File: src/rtl/store_align_buffer.sv
// ---------------------------------------------------------------------------
// store_align_buffer
//
// Store-side alignment and write buffer for the MEM stage of the pipeline.
// Turns sb/sh/sw requests into lane-replicated write data plus byte enables,
// rejects misaligned or illegal requests, queues good stores in a small FIFO
// and drains that FIFO to data memory over a req/ack handshake. It also tells
// the hazard unit when a load in MEM hits a word that still has a pending
// store.
//
// Ports:
//   clk          system clock, all state updates on the rising edge
//   rst          synchronous active-high reset
//   st_valid     MEM stage presents a store this cycle
//   st_op        00 sb, 01 sh, 10 sw, 11 illegal
//   st_addr      byte address of the store
//   st_data      rs2 value (low byte/half used for sb/sh)
//   st_ready     buffer can accept a store (FIFO not full)
//   st_err       one-cycle pulse after an accepted misaligned/illegal store
//   ld_addr      byte address of the load currently in MEM
//   ld_conflict  some queued store targets the same word as ld_addr
//   busy         FIFO non-empty
//   dm_req       write request to data memory
//   dm_addr      word address of the request (bits [1:0] are zero)
//   dm_wdata     lane-aligned write data
//   dm_be        byte enables, bit i covers dm_wdata[8i+7:8i]
//   dm_ack       memory accepted the current request
// ---------------------------------------------------------------------------
module store_align_buffer #(
  parameter int DEPTH = 4,
  parameter int PTR_W = 2
) (
  input  logic        clk,
  input  logic        rst,
  input  logic        st_valid,
  input  logic [1:0]  st_op,
  input  logic [31:0] st_addr,
  input  logic [31:0] st_data,
  output logic        st_ready,
  output logic        st_err,
  input  logic [31:0] ld_addr,
  output logic        ld_conflict,
  output logic        busy,
  output logic        dm_req,
  output logic [31:0] dm_addr,
  output logic [31:0] dm_wdata,
  output logic [3:0]  dm_be,
  input  logic        dm_ack
);

  localparam logic [PTR_W:0] DEPTH_CNT = (PTR_W + 1)'(DEPTH);

  // FIFO storage: one word address, byte-enable and data field per entry
  logic [29:0] ent_addr [DEPTH];
  logic [3:0]  ent_be   [DEPTH];
  logic [31:0] ent_data [DEPTH];

  logic [PTR_W-1:0] wr_ptr;
  logic [PTR_W-1:0] rd_ptr;
  logic [PTR_W:0]   count;

  logic        full;
  logic        empty;
  logic        take;
  logic        push;
  logic        pop;
  logic        bad;
  logic [3:0]  new_be;
  logic [31:0] new_data;
  logic [1:0]  lane;
  logic        err_r;

  // Only the word part of the load address takes part in the comparison
  logic unused_ld_bits;
  assign unused_ld_bits = ^ld_addr[1:0];

  assign lane  = st_addr[1:0];
  assign full  = (count == DEPTH_CNT);
  assign empty = (count == (PTR_W + 1)'(0));

  // No bypass: a full FIFO refuses a store even when a pop lands in the same cycle
  assign st_ready = !full;
  assign busy     = !empty;
  assign dm_req   = !empty;
  assign st_err   = err_r;

  assign take = st_valid && st_ready;
  assign push = take && !bad;
  assign pop  = dm_req && dm_ack;

  // Lane mapping and alignment check for the incoming store
  always_comb begin
    bad      = 1'b0;
    new_be   = 4'b0000;
    new_data = 32'h0000_0000;
    case (st_op)
      2'b00: begin
        new_be   = 4'b0001 << lane;
        new_data = {4{st_data[7:0]}};
      end
      2'b01: begin
        if (lane[0]) begin
          bad = 1'b1;
        end else begin
          bad = 1'b0;
        end
        new_be   = lane[1] ? 4'b1100 : 4'b0011;
        new_data = {2{st_data[15:0]}};
      end
      2'b10: begin
        if (lane != 2'b00) begin
          bad = 1'b1;
        end else begin
          bad = 1'b0;
        end
        new_be   = 4'b1111;
        new_data = st_data;
      end
      default: begin
        bad = 1'b1;
      end
    endcase
  end

  // Head entry drives the memory port; zeros whenever the FIFO is empty
  always_comb begin
    if (empty) begin
      dm_addr  = 32'h0000_0000;
      dm_wdata = 32'h0000_0000;
      dm_be    = 4'b0000;
    end else begin
      dm_addr  = {ent_addr[rd_ptr], 2'b00};
      dm_wdata = ent_data[rd_ptr];
      dm_be    = ent_be[rd_ptr];
    end
  end

  // Word-match of the load against every live entry (head included even if
  // it is being acked; a store being accepted this cycle is not yet live)
  always_comb begin
    logic [PTR_W-1:0] offset;
    ld_conflict = 1'b0;
    offset      = '0;
    for (int i = 0; i < DEPTH; i++) begin
      offset = PTR_W'(i) - rd_ptr;
      if (({1'b0, offset} < count) && (ent_addr[i] == ld_addr[31:2])) begin
        ld_conflict = 1'b1;
      end else begin
        ld_conflict = ld_conflict;
      end
    end
  end

  // Pointers, occupancy counter and error pulse
  always_ff @(posedge clk) begin
    if (rst) begin
      wr_ptr <= '0;
      rd_ptr <= '0;
      count  <= '0;
      err_r  <= 1'b0;
    end else begin
      err_r <= take && bad;
      if (push) begin
        wr_ptr <= wr_ptr + PTR_W'(1);
      end
      if (pop) begin
        rd_ptr <= rd_ptr + PTR_W'(1);
      end
      case ({push, pop})
        2'b10:   count <= count + (PTR_W + 1)'(1);
        2'b01:   count <= count - (PTR_W + 1)'(1);
        default: count <= count;
      endcase
    end
  end

  // Entry storage; written only on a good push
  always_ff @(posedge clk) begin
    if (rst) begin
      for (int i = 0; i < DEPTH; i++) begin
        ent_addr[i] <= 30'h0000_0000;
        ent_be[i]   <= 4'b0000;
        ent_data[i] <= 32'h0000_0000;
      end
    end else if (push) begin
      ent_addr[wr_ptr] <= st_addr[31:2];
      ent_be[wr_ptr]   <= new_be;
      ent_data[wr_ptr] <= new_data;
    end
  end

endmodule

File: config.mk
export PLATFORM = asap7
export DESIGN_NAME = store_align_buffer
export DESIGN_NICKNAME = d
export VERILOG_FILES = /design/src/rtl/store_align_buffer.sv
export SDC_FILE = /design/constraint.sdc
export NUM_CORES = 1
export LEC_CHECK = 0
export BUFFER_PORTS_ARGS = -buffer_cell BUFx2_ASAP7_75t_R
export CAP_MARGIN = 20
export CORE_MARGIN = 0.5
export CORE_UTILIZATION = 50
export CORNER = WC
export DETAILED_ROUTE_END_ITERATION = 10
export GPL_ROUTABILITY_DRIVEN = 0
export PLACE_DENSITY_LB_ADDON = 0.12
export SETUP_SLACK_MARGIN = 20.0
export SLEW_MARGIN = 10
export SYNTH_ARGS = -nofsm -noshare
export SYNTH_HDL_FRONTEND = slang
export SYNTH_SLANG_ARGS = --single-unit
File: constraint.sdc
# times in ps, capacitances in fF
create_clock -name clk -period 1720 [get_ports clk]
set_input_delay 516 -clock clk [delete_from_list [all_inputs] [get_ports clk]]
set_output_delay 516 -clock clk [all_outputs]
set_load 0.5 [all_outputs]
File: asap7_excerpts/config.mk
# Some lines of asap7/config.mk
# The design's config.mk overrides what is set with ?=.
export DONT_USE_CELLS          = *x1p*_ASAP7* *xp*_ASAP7*
export DONT_USE_CELLS          += SDF* ICG*
export MIN_ROUTING_LAYER       ?= M2
export MIN_CLK_ROUTING_LAYER   ?= M4
export MAX_ROUTING_LAYER       ?= M7
File: asap7_excerpts/tech.lef
# Some lines of asap7/lef/asap7_tech_1x_201209.lef
LAYER M1
  TYPE ROUTING ;
  DIRECTION VERTICAL ;
  PITCH 0.036 ;
  WIDTH 0.018 ;
END M1
LAYER M2
  TYPE ROUTING ;
  DIRECTION HORIZONTAL ;
  WIDTH 0.018 ;
  PITCH 0.045 0.036 ;
END M2
LAYER M3
  TYPE ROUTING ;
  DIRECTION VERTICAL ;
  PITCH 0.036 ;
  WIDTH 0.018 ;
END M3
LAYER M4
  TYPE ROUTING ;
  DIRECTION HORIZONTAL ;
  PITCH 0.048 ;
  WIDTH 0.024 ;
END M4
LAYER M5
  TYPE ROUTING ;
  DIRECTION VERTICAL ;
  PITCH 0.048 ;
  WIDTH 0.024 ;
END M5
LAYER M6
  TYPE ROUTING ;
  DIRECTION HORIZONTAL ;
  PITCH 0.064 ;
  WIDTH 0.032 ;
END M6
LAYER M7
  TYPE ROUTING ;
  DIRECTION VERTICAL ;
  PITCH 0.064 ;
  WIDTH 0.032 ;
  TYPE ROUTING ;
  DIRECTION VERTICAL ;
END M7
# Some lines of asap7/lef/asap7sc7p5t_28_R_1x_220121a.lef
SITE asap7sc7p5t
  CLASS CORE ;
  SIZE 0.054 BY 0.270 ;
END asap7sc7p5t
File: asap7_excerpts/setRC.tcl
# Some lines of asap7/setRC.tcl
# Resistance in kohm and capacitance in fF, per um of wire. Final timing uses extracted values instead.
set_layer_rc -layer M2 -resistance 4.62311E-02 -capacitance 1.84542E-01
set_layer_rc -layer M3 -resistance 3.63251E-02 -capacitance 1.53955E-01
set_layer_rc -layer M4 -resistance 2.03083E-02 -capacitance 1.89434E-01
set_layer_rc -layer M5 -resistance 1.93005E-02 -capacitance 1.71593E-01
set_layer_rc -layer M6 -resistance 1.18619E-02 -capacitance 1.76146E-01
set_layer_rc -layer M7 -resistance 1.25311E-02 -capacitance 1.47030E-01
set_wire_rc -signal -resistance 3.23151E-02 -capacitance 1.73323E-01
set_wire_rc -clock -resistance 5.13971E-02 -capacitance 1.44549E-01
File: asap7_excerpts/cells.lib
/* Excerpt of the cell library that the flow read, with its values unchanged. It holds, for a
   selection of cell families, the type with the most instances after synthesis. Some cells of the
   worst setup path after layout are included. Some of that path's arcs have their delay table, with
   only the index points near the path's slews and loads. Where several tables fit an arc's edges,
   the slowest sets its delay; tables that set no delay on this path are left out. The other tables
   are samples, cut to their first index points. All files have the units and conditions of the
   first. Other cells, attributes and tables are omitted. */
/* asap7/lib/NLDM/asap7sc7p5t_AO_RVT_SS_nldm_211120.lib.gz */
library (asap7sc7p5t_AO_RVT_SS_nldm_211120) {
  delay_model : table_lookup;
  capacitive_load_unit (1,ff);
  leakage_power_unit : "1pW";
  time_unit : "1ps";
  voltage_unit : "1V";
  nom_temperature : 100;
  nom_voltage : 0.63;
  operating_conditions (PVT_0P63V_100C) {
    process : 1;
    temperature : 100;
    voltage : 0.63;
  }
  lu_table_template (delay_template_7x7_x1) {
    variable_1 : input_net_transition;
    variable_2 : total_output_net_capacitance;
  }
  cell (AOI211x1_ASAP7_75t_R) {
    area : 0.17496;
    pin (Y) {
      direction : output;
      function : "(!A1 * !B * !C) + (!A2 * !B * !C)";
      timing () {
        related_pin : "B";
        timing_sense : negative_unate;
        timing_type : combinational;
        when : "(!A1 * A2 * !C)";
        cell_rise (delay_template_7x7_x1) {
          index_1 ("20, 40");
          index_2 ("0.72, 1.44");
          values ( \
            "22.7881, 29.7859", \
            "26.772, 34.2965" \
          );
        }
      }
    }
    pin (A1) {
      direction : input;
      capacitance : 0.760731;
    }
    pin (A2) {
      direction : input;
      capacitance : 0.842862;
    }
    pin (B) {
      direction : input;
      capacitance : 0.820116;
    }
    pin (C) {
      direction : input;
      capacitance : 0.904409;
    }
  }
}
/* asap7/lib/NLDM/asap7sc7p5t_INVBUF_RVT_SS_nldm_220122.lib.gz */
library (asap7sc7p5t_INVBUF_RVT_SS_nldm_211120) {
  lu_table_template (delay_template_7x7_x1) {
    variable_1 : input_net_transition;
    variable_2 : total_output_net_capacitance;
  }
  cell (BUFx2_ASAP7_75t_R) {
    area : 0.0729;
    pin (Y) {
      direction : output;
      function : "A";
      timing () {
        related_pin : "A";
        timing_sense : positive_unate;
        timing_type : combinational;
        cell_rise (delay_template_7x7_x1) {
          index_1 ("5, 10, 20, 40");
          index_2 ("1.44, 2.88, 5.76");
          values ( \
            "24.4071, 29.7048, 39.3654", \
            "26.3042, 31.6256, 41.1868", \
            "29.897, 35.1704, 44.8399", \
            "36.702, 41.9959, 51.6744" \
          );
        }
      }
    }
    pin (A) {
      direction : input;
      capacitance : 0.5065;
    }
  }
  cell (INVx1_ASAP7_75t_R) {
    area : 0.04374;
    leakage_power () {
      value : 707.158;
    }
    pin (Y) {
      direction : output;
      function : "!A";
    }
    pin (A) {
      direction : input;
      capacitance : 0.578766;
    }
  }
}
/* asap7/lib/NLDM/asap7sc7p5t_OA_RVT_SS_nldm_211120.lib.gz */
library (asap7sc7p5t_OA_RVT_SS_nldm_211120) {
  power_lut_template (power_template_7x7_x1) {
    variable_1 : input_transition_time;
    variable_2 : total_output_net_capacitance;
  }
  cell (OA21x2_ASAP7_75t_R) {
    area : 0.10206;
    leakage_power () {
      value : 2495.68;
    }
    pin (Y) {
      direction : output;
      function : "(A1 * B) + (A2 * B)";
      internal_power () {
        related_pin : "B";
        when : "(!A1 * A2)";
        rise_power (power_template_7x7_x1) {
          index_1 ("5, 10, 20");
          index_2 ("1.44, 2.88, 5.76");
          values ( \
            "0.137654, 0.143701, 0.149335", \
            "0.135728, 0.141562, 0.147293", \
            "0.132475, 0.137758, 0.143481" \
          );
        }
      }
    }
    pin (A1) {
      direction : input;
      capacitance : 0.513005;
    }
    pin (A2) {
      direction : input;
      capacitance : 0.542924;
    }
    pin (B) {
      direction : input;
      capacitance : 0.531608;
    }
  }
}
/* asap7/lib/NLDM/asap7sc7p5t_SEQ_RVT_SS_nldm_220123.lib */
library (asap7sc7p5t_SEQ_RVT_SS_nldm_220123) {
  power_lut_template (passive_power_template_7x1) {
    variable_1 : input_transition_time;
  }
  cell (DFFHQNx1_ASAP7_75t_R) {
    area : 0.2916;
    leakage_power () {
      value : 3148.24;
    }
    pin (QN) {
      direction : output;
      function : "IQN";
    }
    pin (CLK) {
      direction : input;
      capacitance : 0.446638;
      internal_power () {
        when : "(!D * !QN)";
        fall_power (passive_power_template_7x1) {
          index_1 ("5, 10");
          values ( \
            "0.451302, 0.449199" \
          );
        }
      }
    }
    pin (D) {
      direction : input;
      capacitance : 0.524726;
    }
    ff (IQN,IQNN) {
      clocked_on : "CLK";
      next_state : "!D";
    }
  }
}
/* asap7/lib/NLDM/asap7sc7p5t_SIMPLE_RVT_SS_nldm_211120.lib.gz */
library (asap7sc7p5t_SIMPLE_RVT_SS_nldm_211120) {
  lu_table_template (delay_template_7x7_x1) {
    variable_1 : input_net_transition;
    variable_2 : total_output_net_capacitance;
  }
  cell (OR4x1_ASAP7_75t_R) {
    area : 0.10206;
    pin (Y) {
      direction : output;
      function : "(A) + (B) + (C) + (D)";
      timing () {
        related_pin : "C";
        timing_sense : positive_unate;
        timing_type : combinational;
        cell_fall (delay_template_7x7_x1) {
          index_1 ("20, 40");
          index_2 ("0.72, 1.44, 2.88, 5.76");
          values ( \
            "58.7006, 65.0076, 75.1061, 91.827", \
            "62.1578, 68.4598, 78.5703, 95.2756" \
          );
        }
      }
      timing () {
        related_pin : "D";
        timing_sense : positive_unate;
        timing_type : combinational;
        cell_fall (delay_template_7x7_x1) {
          index_1 ("20, 40");
          index_2 ("0.72, 1.44");
          values ( \
            "59.705, 66.0229", \
            "62.8918, 69.2171" \
          );
        }
      }
    }
    pin (A) {
      direction : input;
      capacitance : 0.553988;
    }
    pin (B) {
      direction : input;
      capacitance : 0.50988;
    }
    pin (C) {
      direction : input;
      capacitance : 0.505853;
    }
    pin (D) {
      direction : input;
      capacitance : 0.524946;
    }
  }
  cell (XNOR2x2_ASAP7_75t_R) {
    area : 0.16038;
    pin (Y) {
      direction : output;
      function : "(A * B) + (!A * !B)";
      timing () {
        related_pin : "B";
        timing_sense : negative_unate;
        timing_type : combinational;
        when : "!A";
        cell_fall (delay_template_7x7_x1) {
          index_1 ("40, 80");
          index_2 ("1.44, 2.88");
          values ( \
            "61.3654, 66.9726", \
            "69.093, 74.6678" \
          );
        }
      }
    }
    pin (A) {
      direction : input;
      capacitance : 0.902191;
    }
    pin (B) {
      direction : input;
      capacitance : 0.858791;
    }
  }
}
Word level (Yosys, flattened, before mapping)
Memories as Yosys holds them, arrays and structs flattened. A register that Yosys moved wholly into a read port is not among the register bits.
Index checks and enable logic that the tools add are counted.
{"block": "totals", "wordCells": 81, "regBits": 8, "out_inout_bits": 73, "input_bits": 102, "n_memories": 3, "ram_bits": 264}
{"name": "ent_data", "depth": 4, "word_bits": 32, "rd": 1, "rd_ports_with_merged_regs": 1, "wr": 4, "line_no": "56", "source": "logic [31:0] ent_data [DEPTH];"}
{"name": "ent_addr", "depth": 4, "word_bits": 30, "rd": 5, "rd_ports_with_merged_regs": 1, "wr": 4, "line_no": "54", "source": "logic [29:0] ent_addr [DEPTH];"}
{"name": "ent_be", "depth": 4, "word_bits": 4, "rd": 1, "rd_ports_with_merged_regs": 1, "wr": 4, "line_no": "55", "source": "logic [3:0] ent_be [DEPTH];"}
{"block": "op_classes", "n_reduce_logical": 18, "add_sub_neg": 8, "magnitude_cmp": 4, "n_eq_ne": 9, "n_shift": 1, "mux": 34}
{"cell": "== test 30 bit", "count": 4}
{"cell": "2-to-1 mux 32 bit", "count": 3}
{"cell": "case mux 32 bit (3 select lines)", "count": 1}
{"cell": "OR reduction 32 bit", "count": 1}
{"cell": "2-to-1 mux 30 bit", "count": 1}
{"cell": "OR reduction 30 bit", "count": 1}
{"cell": "2-to-1 mux 2 bit", "count": 9}
{"cell": "2-to-1 mux 1 bit", "count": 14}
{"cell": "< comparator 2 x 3 -> 1 bit", "count": 4}
{"cell": "2-to-1 mux 4 bit", "count": 3}
{"cell": "case mux 4 bit (3 select lines)", "count": 1}
{"cell": "logical AND 1 bit", "count": 8}
{"cell": "case mux 3 bit (2 select lines)", "count": 1}
{"cell": "adder 2 x 1 -> 2 bit (second input constant)", "count": 2}
{"cell": "== test 2 x 1 -> 1 bit (second input constant)", "count": 2}
{"cell": "== test 2 bit (second input constant)", "count": 2}
{"cell": "nonzero test 2 bit", "count": 2}
{"cell": "OR reduction 4 bit", "count": 1}
{"cell": "left shift 1 x 2 -> 4 bit (first input constant)", "count": 1}
{"cell": "subtractor 1 x 2 -> 2 bit (first input constant)", "count": 2}
{"cell": "subtractor 2 bit (first input constant)", "count": 2}
{"cell": "adder 3 x 1 -> 3 bit (second input constant)", "count": 1}
{"cell": "== test 3 bit (second input constant)", "count": 1}
{"cell": "logical NOT 1 bit", "count": 3}
{"cell": "other kinds (4)", "count": 4}

Longest topological paths before layout
{"block": "depth", "depth_word": 10, "mapped_depth": 10, "ltp_nobuf": 6}

Worst setup path before layout
Ideal clock, no wire load.
{"block": "synth_timing", "path_type": "input -> output", "start": "input ld_addr[20]", "end": "output ld_conflict", "path_buffers": 1, "t_arrival_ps": 810.8, "path_stages": 7, "setup_slack_ps": 393.2, "required_time_ps": 1204.0, "path_cell_list": "BUFx2 -> XOR2x2 -> AND4x1 -> AND5x1 -> AND4x1 -> AND4x1 -> OR4x1"}
{"block": "synth_between", "elab_chain_cells": 6, "word_cells_on_any_way": 12, "classes_between": "eq/ne: 4; mux: 4; reduce/logical: 4"}
{"item": "start, declared", "line_no": "41", "source": "input logic [31:0] ld_addr,"}
{"item": "== test 30 bit", "line_no": "146", "source": "if (({1'b0, offset} < count) && (ent_addr[i] == ld_addr[31:2])) begin"}
{"item": "logical AND 1 bit", "line_no": "146"}
{"item": "2-to-1 mux 1 bit (3 in series)", "line_no": "146"}
{"item": "2-to-1 mux 1 bit (*)", "line_no": "146"}
{"item": "end, declared", "line_no": "42", "source": "output logic ld_conflict,"}
Every way passes the cells marked *; elsewhere a longest branch is shown, timed or not.

Worst setup path in the final report
{"block": "layout_timing", "start": "input ld_addr[26]", "end": "output ld_conflict"}
The elaborated chain is that of the path after synthesis.

Cells and area after synthesis, for the excerpt's cell types
{"lib_cell": "DFFHQNx1", "count": 274, "total_area_um2": 79.898}
{"lib_cell": "OA21x2", "count": 270, "total_area_um2": 27.556}
{"lib_cell": "INVx1", "count": 150, "total_area_um2": 6.561}
{"lib_cell": "BUFx2", "count": 119, "total_area_um2": 8.675}
{"lib_cell": "XNOR2x2", "count": 44, "total_area_um2": 7.057}
{"lib_cell": "OR4x1", "count": 14, "total_area_um2": 1.429}
{"lib_cell": "AOI211x1", "count": 1, "total_area_um2": 0.175}
{"lib_cell": "types not in the excerpt (30)", "count": 800, "total_area_um2": 90.134}
{"lib_cell": "total", "count": 1672, "total_area_um2": 221.485}

Cell delays on the worst setup path of the routed design
Loads are pin plus wire capacitance. Wire resistance can move a delay away from a plain table lookup.
{"block": "layout_launch", "path_type": "input -> output", "input_arrival_ps": 516.0}
{"lib_cell": "BUFx2", "pins": "A to Y", "edge_in_out": "rise to rise", "wire_delay_in_ps": 0.0, "input_transition_ps": 0.1, "load_cap_fF": 4.80, "cell_delay_ps": 33.8, "out_arrival_ps": 549.9}
{"lib_cell": "XNOR2x2", "pins": "B to Y", "edge_in_out": "rise to fall", "wire_delay_in_ps": 1.1, "input_transition_ps": 41.7, "load_cap_fF": 2.71, "cell_delay_ps": 66.4, "out_arrival_ps": 617.3}
{"lib_cell": "OR4x1", "pins": "C to Y", "edge_in_out": "fall to fall", "wire_delay_in_ps": 0.8, "input_transition_ps": 25.9, "load_cap_fF": 2.01, "cell_delay_ps": 69.9, "out_arrival_ps": 687.9}
{"lib_cell": "OR4x1", "pins": "D to Y", "edge_in_out": "fall to fall", "wire_delay_in_ps": 0.4, "input_transition_ps": 36.6, "load_cap_fF": 0.84, "cell_delay_ps": 63.4, "out_arrival_ps": 751.7}
{"lib_cell": "OR4x1", "pins": "D to Y", "edge_in_out": "fall to fall", "wire_delay_in_ps": 0.1, "input_transition_ps": 23.3, "load_cap_fF": 1.34, "cell_delay_ps": 65.6, "out_arrival_ps": 817.4}
{"lib_cell": "AOI211x1", "pins": "B to Y", "edge_in_out": "fall to rise", "wire_delay_in_ps": 0.2, "input_transition_ps": 28.9, "load_cap_fF": 0.76, "cell_delay_ps": 25.0, "out_arrival_ps": 842.5}
{"lib_cell": "OR4x1", "pins": "A to Y", "edge_in_out": "rise to rise", "wire_delay_in_ps": 0.0, "input_transition_ps": 42.0, "load_cap_fF": 1.13, "cell_delay_ps": 33.4, "out_arrival_ps": 876.0}
{"lib_cell": "BUFx2", "pins": "A to Y", "edge_in_out": "rise to rise", "wire_delay_in_ps": 0.2, "input_transition_ps": 21.9, "load_cap_fF": 0.68, "cell_delay_ps": 27.8, "out_arrival_ps": 903.9}
{"block": "layout_path_end", "t_arrival_ps": 904.0, "required_time_ps": 1204.0, "setup_slack_ps": 300.0}

==> flow_summary.yaml <==
sta:
  post-route-min-period_ps: 1420
  fin_worst_skew_ps: 11.15
  hold_viol: 0
  min_period_over_period_pct: 82.56
  hold_ws_ps: 95.20
  rsz0062_at_grt: "no"
  fin_tns_setup_ps: 0
  maxSlewHeadroom_pct: 14.40
  worst_pin_slew_ps: 273.9
  max_freq_mhz: 704.2
  setup_viol: 0
  finalMaxSlewViolations: 0
power:
  cellPowerDensity_nw_per_um2: 1610
  clkPwrFrac_pct: 35.0
  intPower_mw: 0.2763
  p_leak_nw: 3380
  p_total_mw: 0.3824
  p_switching_mw: 0.1028
  p_comb_share_pct: 20.7
  pwr-share-seq_pct: 44.4
  ir_worst_vdd_mv: 0.7227
  netSwitchingFraction_pct: 26.88
routing:
  drc_errors: 0
  wire_per_inst_um: 2.992
  firstDrtPassIters: 4
  first_iter_violations: 362
  drt-vias-per-instance: 8.481
  num_vias: 16385
  ant_nets: 0
  drt-total-wl_mm: 5.780
floorplan:
  die_y_um: 22.05
  row_count: 77
  core_area_um2: 436.7
  die_width_um: 22.05
  initial_core_util_pct: 50.72
  die-area_um2: 486.0
  ios: 175
global_routing:
  grt_overflow: 0
  grt_pass1_vias: 14012
  grt_pass1_wl_mm: 8.341
  grt_usage_pct: 14.05
  use_m4_pct: 3.044
  grt_use_m2_pct: 33.00
  grt_max_degree: 79
  m3_usage_pct: 29.28
  busiest_layer: "M2"
min_path:
  min_path_cells: 2
  hold_class: "flip-flop to flip-flop"
setup_path:
  crit_type: "input port to primary output"
  worstPathArrival_ps: 904
  r2r_cells: 6
  path_common_cell: "OR4x1"
  slowest_stage: "OR4x1"
  cp-start-kind: "input port"
  critical_path.cell_chain: "BUFx2 -> XNOR2x2 -> OR4x1 -> OR4x1 -> OR4x1 -> AOI211x1 -> OR4x1 -> BUFx2"
  worst-path-max-fanout: 4
  cpPeakStageDelay_ps: 70
  required_ps: 1204
  endpoint_kind: "primary output"
cts:
  cts_resized: 0
  cts_sinks: 274
  postCtsSetupBuffers: 0
  cts_buffer_depth: 3
  clk_pin_slew_ps: 24
  clock_latency_ps: 146
  cts_inserted_buffers: 37
  htree_num_levels: 2
  ctsHoldBuffers: 0
  cts_root_buffer: "BUFx4"
  cts_tree: "done"
synth:
  synth-seq-cells: 274
  yosysWarnings: 1
  ys_types: 37
  synth_cells: 1672
  yosys.area.top_type: "DFFHQNx1"
  syn_area_um2: 221.5
  ys_seq_area_share_pct: 36.07
  synth_top_cell_area_share_pct: 36.07
  synth_area_leaders: "DFFHQNx1 36%, OA21x2 12%, OA211x2 7.0%"
  postSynthAreaPerCell_um2: 0.1325
finish:
  syn2layout_area_growth_pct: 7.267
  nets: 1851
  final_area_um2: 237.6
  finish.utilization_pct: 54.40
  fillers: 2303
  layout.cells.most_common: "DFFHQNx1"
  drive_above_1_share_pct: 49.21
  antennaDiodeCount: 0
  final_cell_mix: "271 x DFFHQNx1, 270 x OA21x2, 191 x BUFx2"
place:
  dp.final_hpwl_mm: 3.681
  io_buffers: 170
  dpl_cell_area_um2: 227.4
run:
  maxCapViolCount: 0
status:
  run_status: "finished clean"
## stage by stage
stage                     std cells  setup WS, ps
after floorplan                1673         393.2
after global placement         1860         303.4
after detailed placement       1860         306.1
after CTS                      1928         304.8
after global routing           1932         296.9
final                          1932         300.0
## sequential cells by signal (all words and copies together) (netlist names), named ones only
register,count
ent_addr,120
st_err,1
ent_data,128
wr_ptr,2
rd_ptr,2
ent_be,16
count,3
## power groups by stage
stage               combinational, mW  clock [mW]  sequential [mW]
floorplan                      0.0630           0            0.171
global placement               0.0776           0            0.174
detailed placement             0.0778           0            0.175
CTS                            0.0781       0.135            0.170
global route                   0.0823       0.140            0.170
finish                         0.0790       0.134            0.170
## routing by layer
| layer | up-vias | part of all wire, % | wire, um |
|---|---|---|---|
| M4 | 147 | 10 | 588 |
| M1 | 6077 | - | - |
| M5 | 0 | 2.4 | 140 |
| M7 | - | 0 | 0 |
| M3 | 1055 | 50 | 2892 |
| M2 | 9106 | 37 | 2158 |
| M6 | 0 | 0 | 0 |
## logic make-up after synthesis
group / synth area share, %
other cells: 0.01975
simple gates: 9.999
flops: 36.07
compound gates: 37.13
fa+ha+maj: 0.1185
xor+xnor: 7.610
buf+inv: 9.051
## layout make-up
class                           instances  area, um2  share of cell area [%]
Tap cell                              154      4.491                   1.890
Tie cell                                2    0.08748                 0.03682
Inverter                              151      6.692                   2.817
Multi-Input combinational cell       1086      121.5                   51.14
Clock inverter                          1    0.07290                 0.03068
Sequential cell                       274      79.96                   33.65
Timing Repair Buffer                  197      15.37                   6.468
Clock buffer                           67      9.419                   3.964
## Yosys cell counts, drive strengths merged
cell,n
AND3,23
AND5,6
AND4,13
AOI21,2
NAND2,140
BUF,160
XNOR2,45
OR2,2
AO22,55
OAI21,131
OR4,14
OR5,3
TIELO,1
AOI211,1
NOR2,4
AO32,67
OR3,5
AO221,10
XOR2,60
OA21,270
AO21,57
MAJ,2
OAI22,8
OA211,133
AND2,35
INV,151
DFFHQN,274
## worst max-delay path, delay by kind of cell
kind                   cells  cell delay (ps)
AND/OR/NAND/NOR            4              232
AO/OA/AOI/OAI              1               25
buffers and inverters      2               62
XOR/XNOR                   1               66
## path summary, 6_finish.rpt
path           startpoint              end  slack [ps]
max           ld_addr[26]      ld_conflict         300
min          ent_be[3][1]     ent_be[3][1]          95
max reg2reg      count[1]  ent_addr[3][14]        1024
min reg2reg  ent_be[3][1]     ent_be[3][1]          95
No activity file was read; power rests on OpenSTA's default activity.
